Note: the PDK is modified. The flow below ran on ASAP7 with modified .lib files, in which the cells' delays, pin capacitances and power were randomly rescaled. The results are therefore not those of the original ASAP7. The other PDK files (.lef, .gds, wire RC) are unchanged.

`src/rtl/median_frame_ctrl.sv`:
```
// median_frame_ctrl: streams one frame from source RAM through the median filter and writes its results.
module median_frame_ctrl #(
    parameter int IMG_W  = 64,
    parameter int IMG_H  = 64,
    parameter int ADDR_W = 12,
    parameter int PRIME  = 8
) (
    input  logic              clk,
    input  logic              rst,
    input  logic              start,
    input  logic              hold,
    output logic              busy,
    output logic              done,
    output logic              err,
    output logic              rd_en,
    output logic [ADDR_W-1:0] rd_addr,
    input  logic [7:0]        rd_data,
    output logic [7:0]        flt_pixel,
    output logic              flt_valid,
    input  logic [7:0]        flt_result,
    input  logic              flt_result_valid,
    output logic              wr_en,
    output logic [ADDR_W-1:0] wr_addr,
    output logic [7:0]        wr_data
);
    localparam logic [ADDR_W:0] N_L    = (ADDR_W+1)'(IMG_W*IMG_H);
    localparam logic [ADDR_W:0] LAST   = (ADDR_W+1)'(IMG_W*IMG_H-1);
    localparam logic [ADDR_W:0] WR_END = (ADDR_W+1)'(IMG_W*IMG_H-PRIME);
    localparam logic [ADDR_W:0] P_L    = (ADDR_W+1)'(PRIME);
    localparam logic [ADDR_W:0] ONE    = (ADDR_W+1)'(1);

    typedef enum logic [1:0] {IDLE, FETCH, DRAIN, DONE} state_t;

    state_t          state, nxt;
    logic [ADDR_W:0] rd_cnt, res_cnt, wr_cnt;
    logic            accept, result, keep;

    always_comb begin
        accept    = state == IDLE && start;
        busy      = state == FETCH || state == DRAIN;
        done      = state == DONE;
        rd_en     = state == FETCH && !hold;
        rd_addr   = rd_en ? rd_cnt[ADDR_W-1:0] : '0;
        flt_pixel = flt_valid ? rd_data : '0;
        result    = busy && flt_result_valid;
        keep      = result && res_cnt >= P_L;
        wr_en     = keep;
        wr_addr   = keep ? wr_cnt[ADDR_W-1:0] : '0;
        wr_data   = keep ? flt_result : '0;
        nxt = state == IDLE  ? (start ? FETCH : IDLE) :
              state == FETCH ? (rd_en && rd_cnt == LAST ? DRAIN : FETCH) :
              state == DRAIN ? (wr_cnt == WR_END ? DONE : DRAIN) : IDLE;
    end

    always_ff @(posedge clk) begin
        if (rst) begin
            state     <= IDLE;
            rd_cnt    <= '0;
            res_cnt   <= '0;
            wr_cnt    <= '0;
            flt_valid <= 1'b0;
            err       <= 1'b0;
        end else begin
            state     <= nxt;
            flt_valid <= rd_en;
            if (accept) begin
                rd_cnt  <= '0;
                res_cnt <= '0;
                wr_cnt  <= '0;
            end
            if (rd_en) rd_cnt <= rd_cnt + ONE;
            if (result) res_cnt <= res_cnt + ONE;
            if (keep) wr_cnt <= wr_cnt + ONE;
            // a result arriving while idle, or beyond the frame's pixel count, is a protocol error
            err <= (err && !accept) || (flt_result_valid && state == IDLE) || (result && res_cnt >= N_L);
        end
    end
endmodule
```
`config.mk`:
```
export PLATFORM = asap7
export DESIGN_NAME = median_frame_ctrl
export DESIGN_NICKNAME = d
export VERILOG_FILES = /design/src/rtl/median_frame_ctrl.sv
export SDC_FILE = /design/constraint.sdc
export NUM_CORES = 1
export LEC_CHECK = 0
export ABC_AREA = 1
export BUFFER_PORTS_ARGS = -buffer_cell BUFx2_ASAP7_75t_R
export CORE_MARGIN = 2.5
export CORE_UTILIZATION = 45
export CORNER = TC
export CTS_BUF_LIST = BUFx4_ASAP7_75t_R BUFx8_ASAP7_75t_R
export CTS_CLUSTER_SIZE = 20
export DETAILED_ROUTE_END_ITERATION = 10
export PLACE_DENSITY = 0.79
export RECOVER_POWER = 100
export SYNTH_ARGS = -nofsm -noshare
export SYNTH_HDL_FRONTEND = slang
export SYNTH_SLANG_ARGS = --single-unit
export TC_NLDM_LIB_FILES = /design/modified/asap7sc7p5t_AO_RVT_TT_nldm_211120.lib /design/modified/asap7sc7p5t_INVBUF_RVT_TT_nldm_220122.lib /design/modified/asap7sc7p5t_OA_RVT_TT_nldm_211120.lib /design/modified/asap7sc7p5t_SIMPLE_RVT_TT_nldm_211120.lib /design/modified/asap7sc7p5t_SEQ_RVT_TT_nldm_220123.lib
```
`constraint.sdc`:
```
# times in ps, capacitances in fF
create_clock -name clk -period 492 [get_ports clk]
set_input_delay 24.6 -clock clk [delete_from_list [all_inputs] [get_ports clk]]
set_output_delay 24.6 -clock clk [all_outputs]
set_load 0.5 [all_outputs]
```
`asap7_excerpts/config.mk`:
```
# From asap7/config.mk (excerpt)
# The design's config.mk overrides what is set with ?=.
export DONT_USE_CELLS          = *x1p*_ASAP7* *xp*_ASAP7*
export DONT_USE_CELLS          += SDF* ICG*
export PLACE_DENSITY ?= 0.60
export MIN_ROUTING_LAYER       ?= M2
export MIN_CLK_ROUTING_LAYER   ?= M4
export MAX_ROUTING_LAYER       ?= M7
```
`asap7_excerpts/tech.lef`:
```
# From asap7/lef/asap7_tech_1x_201209.lef (excerpt)
LAYER M2
  TYPE ROUTING ;
  DIRECTION HORIZONTAL ;
  WIDTH 0.018 ;
  PITCH 0.045 0.036 ;
END M2
LAYER M3
  TYPE ROUTING ;
  DIRECTION VERTICAL ;
  PITCH 0.036 ;
  WIDTH 0.018 ;
END M3
LAYER M4
  TYPE ROUTING ;
  DIRECTION HORIZONTAL ;
  PITCH 0.048 ;
  WIDTH 0.024 ;
END M4
LAYER M5
  TYPE ROUTING ;
  DIRECTION VERTICAL ;
  PITCH 0.048 ;
  WIDTH 0.024 ;
END M5
LAYER M6
  TYPE ROUTING ;
  DIRECTION HORIZONTAL ;
  PITCH 0.064 ;
  WIDTH 0.032 ;
END M6
LAYER M7
  TYPE ROUTING ;
  DIRECTION VERTICAL ;
  PITCH 0.064 ;
  WIDTH 0.032 ;
  TYPE ROUTING ;
  DIRECTION VERTICAL ;
END M7
# From asap7/lef/asap7sc7p5t_28_R_1x_220121a.lef (excerpt)
SITE asap7sc7p5t
  CLASS CORE ;
  SIZE 0.054 BY 0.270 ;
END asap7sc7p5t
```
`asap7_excerpts/setRC.tcl`:
```
# From asap7/setRC.tcl (excerpt)
# kohm/um and fF/um, for estimates until the routed wires are extracted.
set_layer_rc -layer M2 -resistance 4.62311E-02 -capacitance 1.84542E-01
set_layer_rc -layer M3 -resistance 3.63251E-02 -capacitance 1.53955E-01
set_layer_rc -layer M4 -resistance 2.03083E-02 -capacitance 1.89434E-01
set_layer_rc -layer M5 -resistance 1.93005E-02 -capacitance 1.71593E-01
set_layer_rc -layer M6 -resistance 1.18619E-02 -capacitance 1.76146E-01
set_layer_rc -layer M7 -resistance 1.25311E-02 -capacitance 1.47030E-01
set_wire_rc -signal -resistance 3.23151E-02 -capacitance 1.73323E-01
set_wire_rc -clock -resistance 5.13971E-02 -capacitance 1.44549E-01
```
`asap7_excerpts/modified/cells.lib`:
```
/* modified .lib (not the original values) */
/* An excerpt, not the whole library; the values are the modified ones that the flow read. Cells:
   for some kinds of gate, the type with the most instances after synthesis of run 1. It also covers
   part of the worst setup path after synthesis of run 1. Some of that path's arcs have their delay
   table, with only the index points near the path's slews and loads. Further tables are examples,
   with their first few index points only. Units and nominal conditions, the same in each file, are
   given once. Other cells, attributes and tables are omitted. */
/* /design/modified/asap7sc7p5t_AO_RVT_TT_nldm_211120.lib (modified) */
library (asap7sc7p5t_AO_RVT_TT_nldm_211120) {
  delay_model : table_lookup;
  capacitive_load_unit (1,ff);
  leakage_power_unit : "1pW";
  time_unit : "1ps";
  voltage_unit : "1V";
  nom_voltage : 0.7;
  lu_table_template (delay_template_7x7_x1) {
    variable_1 : input_net_transition;
    variable_2 : total_output_net_capacitance;
  }
  cell (AOI21x1_ASAP7_75t_R) {
    area : 0.11664;
    leakage_power () {
      value : 74.9058;
    }
    pin (Y) {
      direction : output;
      function : "(!A1 * !B) + (!A2 * !B)";
      max_capacitance : 23.04;
      timing () {
        related_pin : "A2";
        timing_sense : negative_unate;
        timing_type : combinational;
        cell_rise (delay_template_7x7_x1) {
          index_1 ("10, 20");
          index_2 ("0.36, 0.72");
          values ( \
            "10.1029, 11.5085", \
            "12.3444, 13.9751" \
          );
        }
      }
    }
    pin (A1) {
      direction : input;
      capacitance : 1.01239;
    }
    pin (A2) {
      direction : input;
      capacitance : 0.876593;
    }
    pin (B) {
      direction : input;
      capacitance : 1.03228;
    }
  }
}
/* /design/modified/asap7sc7p5t_INVBUF_RVT_TT_nldm_220122.lib (modified) */
library (asap7sc7p5t_INVBUF_RVT_TT_nldm_211120) {
  lu_table_template (delay_template_7x7_x1) {
    variable_1 : input_net_transition;
    variable_2 : total_output_net_capacitance;
  }
  cell (BUFx2_ASAP7_75t_R) {
    area : 0.0729;
    leakage_power () {
      value : 95.4982;
    }
    pin (Y) {
      direction : output;
      function : "A";
      max_capacitance : 92.16;
    }
    pin (A) {
      direction : input;
      capacitance : 0.432766;
    }
  }
  cell (BUFx4f_ASAP7_75t_R) {
    area : 0.11664;
    pin (Y) {
      direction : output;
      function : "A";
      max_capacitance : 184.32;
      timing () {
        related_pin : "A";
        timing_sense : positive_unate;
        timing_type : combinational;
        cell_rise (delay_template_7x7_x1) {
          index_1 ("20, 40");
          index_2 ("11.52, 23.04");
          values ( \
            "19.9842, 27.4959", \
            "23.4209, 31.0216" \
          );
        }
      }
    }
    pin (A) {
      direction : input;
      capacitance : 0.813394;
    }
  }
  cell (INVx1_ASAP7_75t_R) {
    area : 0.04374;
    leakage_power () {
      value : 48.6009;
    }
    pin (Y) {
      direction : output;
      function : "!A";
      max_capacitance : 46.08;
      timing () {
        related_pin : "A";
        timing_sense : negative_unate;
        timing_type : combinational;
        cell_fall (delay_template_7x7_x1) {
          index_1 ("10, 20, 40");
          index_2 ("2.88, 5.76");
          values ( \
            "15.5786, 25.3567", \
            "19.3218, 29.0818", \
            "25.8124, 36.8015" \
          );
        }
      }
    }
    pin (A) {
      direction : input;
      capacitance : 0.750113;
    }
  }
}
/* /design/modified/asap7sc7p5t_OA_RVT_TT_nldm_211120.lib (modified) */
library (asap7sc7p5t_OA_RVT_TT_nldm_211120) {
  lu_table_template (delay_template_7x7_x1) {
    variable_1 : input_net_transition;
    variable_2 : total_output_net_capacitance;
  }
  power_lut_template (power_template_7x7_x1) {
    variable_1 : input_transition_time;
    variable_2 : total_output_net_capacitance;
  }
  cell (OAI21x1_ASAP7_75t_R) {
    area : 0.11664;
    leakage_power () {
      value : 119.072;
    }
    pin (Y) {
      direction : output;
      function : "(!A1 * !A2) + (!B)";
      max_capacitance : 46.08;
      timing () {
        related_pin : "A1";
        timing_sense : negative_unate;
        timing_type : combinational;
        cell_rise (delay_template_7x7_x1) {
          index_1 ("5, 10");
          index_2 ("2.88, 5.76");
          values ( \
            "12.9977, 20.7172", \
            "14.0888, 21.7834" \
          );
        }
      }
      internal_power () {
        related_pin : "B";
        when : "(!A1 * A2)";
        rise_power (power_template_7x7_x1) {
          index_1 ("5, 10");
          index_2 ("0.72, 1.44");
          values ( \
            "0.353617, 0.357415", \
            "0.343316, 0.350195" \
          );
        }
      }
    }
    pin (A1) {
      direction : input;
      capacitance : 1.17914;
    }
    pin (A2) {
      direction : input;
      capacitance : 1.00965;
    }
    pin (B) {
      direction : input;
      capacitance : 1.32573;
    }
  }
}
/* /design/modified/asap7sc7p5t_SIMPLE_RVT_TT_nldm_211120.lib (modified) */
library (asap7sc7p5t_SIMPLE_RVT_TT_nldm_211120) {
  lu_table_template (delay_template_7x7_x1) {
    variable_1 : input_net_transition;
    variable_2 : total_output_net_capacitance;
  }
  power_lut_template (power_template_7x7_x1) {
    variable_1 : input_transition_time;
    variable_2 : total_output_net_capacitance;
  }
  cell (AND2x2_ASAP7_75t_R) {
    area : 0.08748;
    leakage_power () {
      value : 94.3652;
    }
    pin (Y) {
      direction : output;
      function : "(A * B)";
      max_capacitance : 92.16;
      timing () {
        related_pin : "A";
        timing_sense : positive_unate;
        timing_type : combinational;
        cell_rise (delay_template_7x7_x1) {
          index_1 ("5, 10, 20");
          index_2 ("1.44, 2.88");
          values ( \
            "14.3238, 16.9651", \
            "15.2166, 17.85", \
            "16.9183, 19.5471" \
          );
        }
      }
    }
    pin (A) {
      direction : input;
      capacitance : 0.497826;
    }
    pin (B) {
      direction : input;
      capacitance : 0.542112;
    }
  }
  cell (NAND2x1_ASAP7_75t_R) {
    area : 0.08748;
    leakage_power () {
      value : 52.0042;
    }
    pin (Y) {
      direction : output;
      function : "(!A) + (!B)";
      max_capacitance : 46.08;
    }
    pin (A) {
      direction : input;
      capacitance : 1.0793;
    }
    pin (B) {
      direction : input;
      capacitance : 1.07946;
    }
  }
  cell (NAND3x1_ASAP7_75t_R) {
    area : 0.16038;
    pin (Y) {
      direction : output;
      function : "(!A) + (!B) + (!C)";
      max_capacitance : 46.08;
      timing () {
        related_pin : "A";
        timing_sense : negative_unate;
        timing_type : combinational;
        cell_fall (delay_template_7x7_x1) {
          index_1 ("20, 40");
          index_2 ("0.72, 1.44");
          values ( \
            "8.4384, 10.6301", \
            "10.4617, 13.4836" \
          );
        }
      }
    }
    pin (A) {
      direction : input;
      capacitance : 1.41;
    }
    pin (B) {
      direction : input;
      capacitance : 1.37376;
    }
    pin (C) {
      direction : input;
      capacitance : 1.31672;
    }
  }
  cell (NOR2x1_ASAP7_75t_R) {
    area : 0.08748;
    leakage_power () {
      value : 63.1884;
    }
    pin (Y) {
      direction : output;
      function : "(!A * !B)";
      max_capacitance : 46.08;
      timing () {
        related_pin : "A";
        timing_sense : negative_unate;
        timing_type : combinational;
        cell_rise (delay_template_7x7_x1) {
          index_1 ("5, 10, 20");
          index_2 ("0.72, 1.44, 2.88");
          values ( \
            "6.93212, 9.02769, 13.156", \
            "8.05518, 10.1673, 14.3171", \
            "9.83828, 12.1885, 16.3605" \
          );
        }
      }
      internal_power () {
        related_pin : "B";
        rise_power (power_template_7x7_x1) {
          index_1 ("5, 10");
          index_2 ("0.72, 1.44");
          values ( \
            "0.2258, 0.230225", \
            "0.218641, 0.225451" \
          );
        }
      }
    }
    pin (A) {
      direction : input;
      capacitance : 1.07146;
    }
    pin (B) {
      direction : input;
      capacitance : 1.08838;
    }
  }
  cell (OR3x1_ASAP7_75t_R) {
    area : 0.08748;
    leakage_power () {
      value : 55.3204;
    }
    pin (Y) {
      direction : output;
      function : "(A) + (B) + (C)";
      max_capacitance : 46.08;
      timing () {
        related_pin : "B";
        timing_sense : positive_unate;
        timing_type : combinational;
        cell_fall (delay_template_7x7_x1) {
          index_1 ("20, 40, 80");
          index_2 ("0.72, 1.44, 2.88");
          values ( \
            "19.5086, 21.7685, 25.5072", \
            "22.3312, 24.6186, 28.388", \
            "26.5804, 28.9845, 32.8864" \
          );
        }
      }
    }
    pin (A) {
      direction : input;
      capacitance : 0.727556;
    }
    pin (B) {
      direction : input;
      capacitance : 0.680266;
    }
    pin (C) {
      direction : input;
      capacitance : 0.680618;
    }
  }
  cell (XNOR2x1_ASAP7_75t_R) {
    area : 0.17496;
    leakage_power () {
      value : 204.466;
    }
    pin (Y) {
      direction : output;
      function : "(A * B) + (!A * !B)";
      max_capacitance : 46.08;
      timing () {
        related_pin : "A";
        timing_sense : positive_unate;
        timing_type : combinational;
        when : "B";
        cell_rise (delay_template_7x7_x1) {
          index_1 ("5, 10, 20");
          index_2 ("0.72, 1.44");
          values ( \
            "16.3919, 18.2397", \
            "17.6126, 19.3792", \
            "20.2748, 22.0325" \
          );
        }
      }
    }
    pin (A) {
      direction : input;
      capacitance : 1.48917;
    }
    pin (B) {
      direction : input;
      capacitance : 1.48602;
    }
  }
}
/* /design/modified/asap7sc7p5t_SEQ_RVT_TT_nldm_220123.lib (modified) */
library (asap7sc7p5t_SEQ_RVT_TT_nldm_220123) {
  lu_table_template (delay_template_7x7) {
    variable_1 : input_net_transition;
    variable_2 : total_output_net_capacitance;
  }
  power_lut_template (passive_power_template_7x1) {
    variable_1 : input_transition_time;
  }
  cell (DFFHQNx1_ASAP7_75t_R) {
    area : 0.2916;
    leakage_power () {
      value : 232.034;
    }
    pin (QN) {
      direction : output;
      function : "IQN";
      max_capacitance : 46.08;
      timing () {
        related_pin : "CLK";
        timing_sense : non_unate;
        timing_type : rising_edge;
        cell_rise (delay_template_7x7) {
          index_1 ("5, 10, 20");
          index_2 ("1.44, 2.88");
          values ( \
            "55.8992, 64.4705", \
            "57.7689, 66.342", \
            "61.2894, 69.8615" \
          );
        }
      }
    }
    pin (CLK) {
      direction : input;
      capacitance : 0.446252;
      internal_power () {
        when : "(!D * !QN)";
        fall_power (passive_power_template_7x1) {
          index_1 ("5, 10");
          values ( \
            "0.665651, 0.66167" \
          );
        }
      }
    }
    pin (D) {
      direction : input;
      capacitance : 0.525293;
    }
    ff (IQN,IQNN) {
      clocked_on : "CLK";
      next_state : "!D";
    }
  }
}
```
(results with the modified .lib)
; ---- Yosys cells after proc, flatten, opt, wreduce, memory -nomap -nowiden
; Cells that the tools add are included.
[classes]
add_sub_neg = 3
order_cmp = 2
n_eq_ne = 5
mux = 14
reduce_logical = 17
[ops]
columns = op, count
row1 = $mux W13, 4
row2 = $add A13 B1 Y13 const B, 3
row3 = $eq A13 B12 Y1 const B, 2
row4 = $mux W12, 2
row5 = $mux W8, 2
row6 = $ge A13 B13 Y1 const B, 1
row7 = $ge A13 B4 Y1 const B, 1
row8 = $logic_and A1 B1 Y1, 8
row9 = $mux W2, 4
row10 = $reduce_bool A2 Y1, 3
row11 = $eq A2 B2 Y1 const B, 2
row12 = $logic_or A1 B1 Y1, 3
row13 = $eq A2 B1 Y1 const B, 1
row14 = $logic_not A1 Y1, 2
row15 = $logic_not A2 Y1, 1
row16 = $mux W1, 2
[word_totals]
register_bits = 43
input_bits = 21
out_inout_bits = 46

; ---- Longest topological paths before layout
; Gate-level depths: netlist of run 1.
[logic_depth]
ltp_word = 6
ltp_mapped = 9

; ---- Worst setup path before layout of run 1
; No wires, ideal clock.
[synth_path]
kind = reg2reg
start = register res_cnt[8]
end = register wr_cnt[10]
setup_ps = 22.7
t_arrival_ps = 171.5
required_time_ps = 469.3
path_slack_ps = 297.8
path_stages_with_launch = 7
cell_sequence = DFFHQNx1 INVx1 OR3x1 OAI21x1 BUFx4f NAND3x1 AOI21x1
[synth_between]
elab_chain_len = 3
[synth_lines]
columns = element, line
row1 = "start, declared", 35  ; logic [ADDR_W:0] rd_cnt, res_cnt, wr_cnt;
row2 = "start signal, assigned", 72  ; if (result) res_cnt <= res_cnt + ONE;
row3 = $ge A13 B4 Y1 *, 46  ; keep = result && res_cnt >= P_L;
row4 = $logic_and A1 B1 Y1 *, 46
row5 = $mux W13 or $reduce_bool A2 Y1 (tied branches), --
row6 = "end signal, assigned", 73  ; if (keep) wr_cnt <= wr_cnt + ONE;
row7 = "end, declared", 35
; Every way passes the cells marked *; elsewhere a longest branch is shown, timed or not.
; A chain may end at the register's enable or synchronous reset.

; ---- Worst setup path in the final report of run 1
[layout_path]
start = register state[0]
end = register res_cnt[0]
[layout_between]
elab_chain_len = 4
[layout_lines]
columns = element, line
row1 = "start, declared", 34  ; state_t state, nxt;
row2 = "start signal, assigned", 64  ; state <= nxt;
row3 = $eq A2 B1 Y1 or $eq A2 B2 Y1 (tied branches), 40  ; busy = state == FETCH || state == DRAIN;
row4 = $logic_or A1 B1 Y1, 40
row5 = $logic_and A1 B1 Y1, 45  ; result = busy && flt_result_valid;
row6 = $mux W13 or $reduce_bool A2 Y1 (tied branches), --
; Several ways; a longest one is shown, not always the timed one.

; ---- Cells and area after synthesis of run 1, for the excerpt's cell types
[synth_cells_by_type]
columns = cell, count, total_area_um2
row1 = NOR2x1, 66, 5.774
row2 = DFFHQNx1, 43, 12.539
row3 = INVx1, 38, 1.662
row4 = NAND2x1, 31, 2.712
row5 = OAI21x1, 25, 2.916
row6 = AND2x2, 24, 2.100
row7 = BUFx2, 24, 1.750
row8 = OR3x1, 18, 1.575
row9 = AOI21x1, 15, 1.750
row10 = NAND3x1, 10, 1.604
row11 = XNOR2x1, 1, 0.175
row12 = BUFx4f, 1, 0.117
row13 = types not in the excerpt (20), 92, 10.177
row14 = all cells, 388, 44.848

; ---- Worst setup path after synthesis of run 1, arc by arc
; No wires, ideal clock.
[synth_path_start]
kind = reg2reg
launch_clock_arrival_ps = 0.0
[synth_path_arcs]
columns = cell, arc, edges, input_transition_ps, output_load_fF, cell_delay_ps
row1 = DFFHQNx1, CLK->QN, rise->rise, 0.0, 2.70, 61.5
row2 = INVx1, A->Y, rise->fall, 38.5, 3.00, 25.8
row3 = OR3x1, B->Y, fall->fall, 29.5, 1.16, 22.3
row4 = OAI21x1, A1->Y, fall->rise, 9.6, 4.70, 18.9
row5 = BUFx4f, A->Y, rise->rise, 32.8, 12.48, 22.8
row6 = NAND3x1, A->Y, rise->fall, 20.5, 0.88, 9.0
row7 = AOI21x1, A2->Y, fall->rise, 12.2, 0.53, 11.3
[synth_path_end]
t_arrival_ps = 171.5
required_time_ps = 469.3
path_slack_ps = 297.8

(results with the modified .lib)
==> results.sh, run 1 <==
export IMPL_synthXorXnorAreaFrac_pct=0.390
export IMPL_wl_per_cell_microns=1.81
export IMPL_clk_pin_slew_ps=17
export IMPL_m2_length_microns=381
export IMPL_p_per_area_nw_per_um2=4400
export IMPL_r2r_start="state[0]"
export IMPL_ys_types=32
export IMPL_n_fill_cell=545
export IMPL_critPathBufInv=2
export IMPL_critPathLaunch="state[0]"
export IMPL_dieArea_sq_um=224
export IMPL_tns_ps=0
export IMPL_start_util_pct=46.4
export IMPL_dp_worst_setup_slack_ps=150
export IMPL_grt_max_degree=25
export IMPL_hpwl_microns=721
export IMPL_ant_nets=0
export IMPL_maxCapViolCount=0
export IMPL_worst_path_stages=5
export IMPL_vdd_drop_max_mv=1.39
export IMPL_drt_pass1_iterations=2
export IMPL_syn_area_sq_um=44.8
export IMPL_yosysTopAreaCellShare_pct=28.0
export IMPL_die_x_microns=15.0
export IMPL_num_antenna_cells=0
export IMPL_grt_m3_usage_pct=8.73
export IMPL_final_area_sq_um=49.3
export IMPL_gp_congestion=0.513
export IMPL_syn_inst=388
export IMPL_fin_crit_ps=427
export IMPL_drt_iter0_drc=63
export IMPL_post_cts_setup_buffers=0
export IMPL_crit_type="register to register"
export IMPL_synthSimpleGateAreaFrac_pct=41.6
export IMPL_cts_resized=0
export IMPL_viasPerCell=6.41
export IMPL_cts_hold_buffers=0
export IMPL_grtUsagem4_pct=1.96
export IMPL_drive_gt1_share_pct=31.2
export IMPL_worstMarginPinSlew_ps=226
export IMPL_ys_warn_count=1
export IMPL_grt_usage_pct=4.83
export IMPL_dpl_cell_area_sq_um=48.9
export IMPL_min_path_cells=2
export IMPL_final_cell_mix="67 x NOR2x1, 67 x BUFx2, 43 x DFFHQNx1"
export IMPL_fp_dieH_microns=15.0
export IMPL_via_count=3220
export IMPL_yosysSeqAreaShare_pct=28.0
export IMPL_wl_microns=911
export IMPL_route_detailed_drc=0
export IMPL_grt_busiest_layer="M2"
export IMPL_synth_net_count=409
export IMPL_m2_usage_pct=11.0
export IMPL_reg2reg_depth=5
export IMPL_cts_tree="done"
export IMPL_num_io_pins=67
export IMPL_synth_top_area_cell="DFFHQNx1"
export IMPL_port_buffers=66
export IMPL_status="complete, no violations"
export IMPL_crit_fanout=16
export IMPL_endpoint="res_cnt[0]"
export IMPL_cts_sinks=43
export IMPL_num_rows=36
export IMPL_r2r_slack_ps=65
export IMPL_slowest_stage="INVx1"
export IMPL_synth_adder_area_share_pct=0
export IMPL_hold_viol=0
export IMPL_avgSynthCellArea_sq_um=0.116
export IMPL_clock_path_buffers=2
export IMPL_crit_required_ps=525
export IMPL_max_slew_margin_pct=29.3
export IMPL_end_kind="register"
export IMPL_crit_path_frequent_cell="INVx1"
export IMPL_stdcell_count=502
export IMPL_cts_root_buf="BUFx4"
export IMPL_layout_nets=450
export IMPL_cts_buffers=5
export IMPL_critPathLaunchType="register"
export IMPL_setup_violations=0
export IMPL_clock_skew_ps=2.56
export IMPL_wl_m3_microns=392
export IMPL_grt_pass1_vias=3005
export IMPL_synthTopCellsByArea="DFFHQNx1 28%, NOR2x1 13%, OAI21x1 6.5%"
export IMPL_cts_htree_levels=2
export IMPL_leakage_nw=34.2
export IMPL_synth_compound_area_share_pct=18.7
export IMPL_min_path_type="input pin to register"
export IMPL_fin_ws_ps=65.3
export IMPL_synth_ff_type="DFFHQNx1"
export IMPL_crit_chain="AND3x1, INVx1, NAND2x1, INVx1, OA211x2"
export IMPL_p_total_mw=0.217
export IMPL_clk_latency_ps=36
export IMPL_fmax_ghz=2.34
export IMPL_fin_crit_sh_pct=86.7
export IMPL_worstReg2RegEnd="res_cnt[0]"
export IMPL_area_delta_synth_final_pct=9.82
export IMPL_m4_length_microns=93
export IMPL_slew_viol_final=0
export IMPL_synth_async_reset_ratio_pct=0
export IMPL_crit_arrival_ps=460
export IMPL_grt_setup_unrepaired="false"
export IMPL_grt_overflow=0
export IMPL_coreArea_sq_um=96.6
export IMPL_slowest_delay_ps=112
export IMPL_synth_seq_cells=43
export IMPL_grt_first_pass_wirelength_microns=1460
export IMPL_dp_cells=494
export IMPL_crit_family="simple AND/OR/NAND/NOR gates"
export IMPL_synth_comb_area_leader="simple AND/OR/NAND/NOR gates"
-- cell usage after synthesis (2+ instances only) --
master     n
AO21x1     8
OR2x2      4
NOR2x2     3
OR3x1     18
INVx4      2
INVx1     38
AND2x2    24
INVx2      2
NAND2x1   31
OR4x1      7
AOI21x1   15
NOR3x1    10
NAND3x1   10
OAI21x1   25
BUFx3      5
NOR2x1    66
BUFx2     24
AND4x1     2
DFFHQNx1  43
BUFx6f     3
OA21x2    19
INVx3      2
AND3x1    13
OA211x2    6
-- routing by layer --
metal | vias to the layer above | share of wire (%)
M3 | 165 | 43
M4 | 34 | 10
M6 | 0 | 0
M5 | 0 | 4.8
M2 | 1702 | 42
M7 | - | 0
M1 | 1319 | -
-- how the worst min path moves through the flow --
stage | from | to | slack (ps)
global route | rst | wr_cnt[10] | 16
global placement | rd_cnt[12] | rd_cnt[12] | 53
detailed placement | rd_cnt[12] | rd_cnt[12] | 54
floorplan | flt_result_valid | res_cnt[9] | 37
CTS | rst | wr_cnt[10] | 17
finish | rst | wr_cnt[10] | 15
-- state kept, by name (all words and copies together) (netlist names) --
name / cells
flt_valid: 1
state: 2
res_cnt: 13
err: 1
wr_cnt: 13
rd_cnt: 13
-- logic make-up (layout without fill, tap and decap cells) --
logic type	after synthesis	after routing
and+or+nand+nor	191	191
buffers and inverters	78	120
AOI/OAI and AO/OA	75	75
DFF	43	43
xor gates and xnor gates	1	1
-- report_power, final --
part | internal [mW] | switching (mW)
sequential | 0.123 | 0.00331
combinational | 0.0123 | 0.0199
clock | 0.0253 | 0.0330
total | 0.160 | 0.0562
-- cell type report --
class                      count  area (sq um)  area share [%]
inverter                      44          2.01            4.09
clock inverter                 3         0.160           0.326
clock buffer                   5         0.510            1.04
multi-input combinational    267          27.0            54.7
timing repair buffer          68          4.97            10.1
tap                           72          2.10            4.26
sequential                    43          12.5            25.5
-- through the flow --
stage / util [%] / hold slack [ps]
6_report: 51.0 / 15.4
5_1_grt: 51.0 / 16.3
4_1_cts: 51.4 / 16.5
3_5_place_dp: 50.7 / 53.8
3_3_place_gp: 50.7 / 53.3
2_1_floorplan: - / 36.5
No activity file was read; power rests on OpenSTA's default activity.
==> run 2, diff against run 1 <==
Settings changed: ABC_AREA 1 to default, PLACE_DENSITY 0.79 to 0.8.
(results with the modified .lib)
==> results.sh, run 2 <==
export IMPL_status="complete, no violations"
export IMPL_synth_most_common_cell="DFFHQNx1"
export IMPL_num_io_pins=67
export IMPL_max_slew_margin_pct=59.9
export IMPL_syn_inst=356
export IMPL_cts_root_buf="BUFx4"
export IMPL_crit_chain="XNOR2x1, INVx1, AND2x2, NAND2x1, INVx5, BUFx2"
export IMPL_yosysSeqAreaShare_pct=29.8
export IMPL_synth_common_cells="43 x DFFHQNx1, 35 x INVx1, 33 x AND3x1, 32 x BUFx2, 24 x NOR2x1"
export IMPL_slew_viol_final=0
export IMPL_crit_type="register to primary output"
export IMPL_tns_ps=0
export IMPL_port_buffers=66
export IMPL_synth_ff_type="DFFHQNx1"
export IMPL_crit_family="flip-flops"
export IMPL_wl_microns=978
export IMPL_grt_first_pass_wirelength_microns=1520
export IMPL_clk_latency_ps=36
export IMPL_cts_htree_levels=2
export IMPL_num_rows=35
export IMPL_crit_required_ps=467
export IMPL_drt_pass1_iterations=4
export IMPL_hold_viol=0
export IMPL_area_delta_synth_final_pct=10.5
export IMPL_wl_m3_microns=446
export IMPL_r2r_slack_ps=143
export IMPL_drive_gt1_share_pct=36.3
export IMPL_fin_util_pct=51.2
export IMPL_critPathBufInv=3
export IMPL_grt_overflow=0
export IMPL_wl_per_cell_microns=2.11
export IMPL_leakage_nw=33.5
export IMPL_clock_path_buffers=2
export IMPL_synth_top_area_cell="DFFHQNx1"
export IMPL_intPower_mw=0.157
export IMPL_cts_sinks=43
export IMPL_seqPwrFrac_pct=60.2
export IMPL_synth_net_count=377
export IMPL_crit_fanout=30
export IMPL_layout_nets=414
export IMPL_min_path_type="input pin to register"
export IMPL_worstReg2RegEnd="wr_cnt[7]"
export IMPL_cts_buffers=5
export IMPL_ys_types=35
export IMPL_crit_arrival_ps=363
export IMPL_syn_area_sq_um=42.1
export IMPL_synth_seq_cells=43
export IMPL_r2r_start="state[0]"
export IMPL_hpwl_microns=749
export IMPL_m4_length_microns=102
export IMPL_dp_worst_setup_slack_ps=190
export IMPL_clock_skew_ps=3.04
export IMPL_viasPerCell=7.14
export IMPL_avgSynthCellArea_sq_um=0.118
export IMPL_setup_violations=0
export IMPL_worstMarginPinSlew_ps=128
export IMPL_p_per_area_nw_per_um2=4400
export IMPL_synth_async_reset_ratio_pct=0
export IMPL_vdd_drop_max_mv=1.52
export IMPL_start_util_pct=46.3
export IMPL_m2_length_microns=364
export IMPL_dieArea_sq_um=215
export IMPL_min_from="flt_result_valid"
export IMPL_post_cts_setup_buffers=0
export IMPL_coreArea_sq_um=90.8
export IMPL_reg_top3="rd_cnt x13, res_cnt x13, wr_cnt x13"
export IMPL_mostFrequentLayoutCell="BUFx2"
export IMPL_ys_warn_count=1
export IMPL_clkPwrFrac_pct=28.5
export IMPL_num_antenna_cells=0
export IMPL_via_count=3312
export IMPL_highest_layer="M5"
export IMPL_route_detailed_drc=0
export IMPL_grt_max_degree=31
export IMPL_whs_endpoint="err"
export IMPL_yosysTopAreaCellShare_pct=29.8
export IMPL_p_total_mw=0.205
export IMPL_slowest_delay_ps=110
export IMPL_ant_nets=0
export IMPL_switchingPower_mw=0.0479
export IMPL_grt_setup_unrepaired="false"
export IMPL_maxCapViolCount=0
export IMPL_min_path_cells=2
export IMPL_slowest_stage="DFFHQNx1"
export IMPL_cts_tree="done"
export IMPL_synthTopCellsByArea="DFFHQNx1 30%, AND3x1 6.9%, BUFx2 5.5%"
export IMPL_p_sw_share_pct=23.4
export IMPL_n_fill_cell=487
export IMPL_end_kind="primary output"
export IMPL_grt_usage_pct=5.33
export IMPL_fin_ws_ps=104
export IMPL_grt_pass1_vias=2962
export IMPL_die_x_microns=14.7
export IMPL_fin_crit_ps=388
export IMPL_gp_congestion=0.566
export IMPL_cts_resized=0
export IMPL_cts_hold_buffers=0
export IMPL_critPathLaunchType="register"
export IMPL_fin_crit_sh_pct=78.8
export IMPL_fp_dieH_microns=14.7
export IMPL_holdWs_ps=15.5
export IMPL_clk_pin_slew_ps=16
export IMPL_final_cell_mix="66 x BUFx2, 43 x DFFHQNx1, 38 x INVx1"
export IMPL_combPwrFrac_pct=11.3
export IMPL_reg2reg_depth=6
export IMPL_drt_iter0_drc=113
export IMPL_fmax_ghz=2.58
==> run 2: cell types whose count changed after synthesis, sizes merged, moves of 6 or more <==
cell	previous run	this run
NOR2	69	24
INV	44	38
OAI21	25	11
OR5	0	10
AOI21	15	5
OR4	7	13
AND3	14	33
NAND2	32	8
OA211	6	13
NAND3	10	4
AND4	2	15
==> run 2: kinds of logic after synthesis <==
kind of cell	after synthesis	synth area share (%)
adder cells (fa/ha/maj)	1	0.312
buffers and inverters	76	11.2
flip-flops	43	29.8
XOR/XNOR	2	0.797
AO/OA/AOI/OAI	67	18.7
AND/OR/NAND/NOR	167	39.2
==> run 2: routing by layer <==
layer | vias up | track usage [%]
M2 | 1729 | 12.1
M3 | 218 | 9.99
M1 | 1319 | -
M5 | 0 | 2.13
M7 | - | 0
M4 | 46 | 1.75
M6 | 0 | 0
==> run 2: area by class of cell <==
cell class	count	area, sq um	share of cell area, %
inverter	38	1.72	3.70
tap	70	2.04	4.39
timing repair buffer	68	4.99	10.7
clock buffer	5	0.510	1.10
multi-input combinational	237	24.6	52.8
clock inverter	3	0.160	0.345
sequential	43	12.5	27.0
==> run 2: worst max-delay path by stage <==
stage                     startpoint         end  slack, ps  depth (start not counted)
after floorplan             state[1]  res_cnt[2]        282                          8
after global placement      state[1]  rd_cnt[10]        197                          5
after detailed placement    state[1]  rd_cnt[10]        190                          5
after CTS                   state[1]  rd_addr[3]        152                          5
after global routing        state[0]       wr_en         93                          6
final                       state[0]       wr_en        104                          6
==> run 2: power by group through the flow <==
stage                     Combinational, mW  Sequential, mW  Clock, mW
final                                0.0231           0.123     0.0585
after global routing                 0.0242           0.123     0.0618
after CTS                            0.0238           0.123     0.0594
after detailed placement             0.0237           0.127          0
after global placement               0.0235           0.127          0
after floorplan                      0.0209           0.126          0
==> run 2: through the flow <==
stage	area (sq um)	cells
after floorplan	42.1	356
after global placement	46.2	456
after detailed placement	46.2	456
after CTS	46.9	464
after global routing	46.5	464
final	46.5	464
==> run 3, diff against run 2 <==
Settings changed: ABC_AREA from default to 1, PLACE_DENSITY 0.8 to 0.82.
Clock period 492 ps to 310 ps, I/O delays scaled along.
(results with the modified .lib)
==> results.sh, run 3 (synthesis gave the netlist of run 1 again) <==
export IMPL_gp_congestion=0.510
export IMPL_crit_required_ps=295
export IMPL_dieArea_sq_um=224
export IMPL_setup_violations=0
export IMPL_route_detailed_drc=0
export IMPL_slowest_stage="DFFHQNx1"
export IMPL_mostFrequentLayoutCell="BUFx2"
export IMPL_fmax_ghz=3.54
export IMPL_grt_first_pass_wirelength_microns=1450
export IMPL_dp_worst_setup_slack_ps=74.8
export IMPL_p_total_mw=0.350
export IMPL_r2r_slack_ps=34
export IMPL_hold_viol=0
export IMPL_die_x_microns=15.0
export IMPL_clock_skew_ps=2.74
export IMPL_status="complete, no violations"
export IMPL_start_util_pct=46.4
export IMPL_drt_iter0_drc=38
export IMPL_critPathLaunchType="register"
export IMPL_fin_ws_ps=27.6
export IMPL_wl_microns=902
export IMPL_whs_endpoint="wr_cnt[10]"
export IMPL_crit_type="register to primary output"
export IMPL_area_delta_synth_final_pct=11.2
export IMPL_cts_root_buf="BUFx4"
export IMPL_post_cts_setup_buffers=0
export IMPL_vdd_drop_max_mv=2.41
export IMPL_wl_m3_microns=406
export IMPL_grt_usage_pct=4.83
export IMPL_multi_input_area_sq_um=27.1
export IMPL_num_rows=36
export IMPL_slew_viol_final=0
export IMPL_n_fill_cell=535
export IMPL_crit_fanout=18
export IMPL_via_count=3198
export IMPL_fin_crit_ps=282
export IMPL_fp_dieH_microns=15.0
export IMPL_num_io_pins=67
export IMPL_final_cell_mix="69 x BUFx2, 66 x NOR2x1, 43 x DFFHQNx1"
export IMPL_m4_length_microns=77
export IMPL_grt_max_degree=25
export IMPL_wl_per_cell_microns=1.78
export IMPL_drive_gt1_share_pct=32.7
export IMPL_min_path_type="input pin to register"
export IMPL_maxCapViolCount=0
export IMPL_viasPerCell=6.32
export IMPL_cts_sinks=43
export IMPL_cts_hold_buffers=0
export IMPL_crit_chain="NAND2x1, OR3x1, OAI21x1, BUFx2, NOR2x1, BUFx2"
export IMPL_reg_top3="rd_cnt x13, res_cnt x13, wr_cnt x13"
export IMPL_end_kind="primary output"
export IMPL_r2r_start="state[0]"
export IMPL_leakage_nw=34.9
export IMPL_fin_util_pct=51.6
export IMPL_worstMarginPinSlew_ps=146
export IMPL_tns_ps=0
export IMPL_slowest_delay_ps=85
export IMPL_layout_nets=454
export IMPL_crit_arrival_ps=267
export IMPL_num_antenna_cells=0
export IMPL_reg2reg_depth=7
export IMPL_grt_setup_unrepaired="false"
export IMPL_hpwl_microns=736
export IMPL_fin_crit_sh_pct=91.1
export IMPL_grt_overflow=0
export IMPL_coreArea_sq_um=96.6
export IMPL_cts_resized=0
export IMPL_worstReg2RegEnd="res_cnt[9]"
export IMPL_clk_latency_ps=36
export IMPL_cts_tree="done"
export IMPL_grt_pass1_vias=3022
export IMPL_drt_pass1_iterations=5
export IMPL_clock_path_buffers=2
export IMPL_port_buffers=66
export IMPL_cts_htree_levels=2
export IMPL_seq_area_sq_um=12.5
export IMPL_min_path_cells=2
export IMPL_ant_nets=0
export IMPL_clk_pin_slew_ps=15
export IMPL_crit_path_frequent_cell="BUFx2"
export IMPL_m2_length_microns=364
export IMPL_max_slew_margin_pct=54.2
export IMPL_min_from="rst"
export IMPL_cts_buffers=5
export IMPL_holdWs_ps=5.65
export IMPL_p_per_area_nw_per_um2=7020
## run 3: layer usage
| layer | up-vias | part of all wire [%] | global-route usage [%] |
|---|---|---|---|
| M1 | 1327 | - | - |
| M2 | 1672 | 40 | 10.5 |
| M3 | 160 | 45 | 9.19 |
| M4 | 39 | 8.5 | 1.63 |
| M5 | 0 | 6.0 | 2.15 |
| M6 | 0 | 0 | 0 |
| M7 | - | 0 | 0 |
## run 3: area by class of cell
| class | count | share of cell area [%] |
|---|---|---|
| clock inverter | 2 | 0.175 |
| sequential | 43 | 25.2 |
| timing repair buffer | 72 | 10.6 |
| inverter | 44 | 4.18 |
| tap | 72 | 4.21 |
| clock buffer | 6 | 1.23 |
| multi-input combinational | 267 | 54.4 |
## run 3: critical path: cells and delay by family (launching register included)
family | cells | cell delay, ps
simple gates | 3 | 55
buf+inv | 2 | 58
compound gates | 1 | 26
flops | 1 | 85
## run 3: stage by stage
step | std cells | cell area [sq um]
floorplan | 388 | 44.8
global placement | 498 | 49.3
detailed placement | 498 | 49.3
CTS | 506 | 50.0
global route | 506 | 49.8
finish | 506 | 49.8
## run 3: worst max path at each step
| stage | start | end | slack [ps] |
|---|---|---|---|
| final | res_cnt[3] | wr_addr[8] | 28 |
| after global routing | res_cnt[3] | wr_addr[4] | 17 |
| after CTS | res_cnt[3] | wr_addr[4] | 41 |
| after detailed placement | state[1] | res_cnt[9] | 75 |
| after global placement | res_cnt[3] | wr_cnt[10] | 79 |
| after floorplan | res_cnt[8] | wr_cnt[10] | 116 |
## run 3: report_power, final
group          total, mW  internal [mW]  switching (mW)
sequential         0.198          0.195         0.00248
combinational     0.0565         0.0215          0.0349
clock             0.0958         0.0463          0.0495
total              0.350          0.263          0.0869
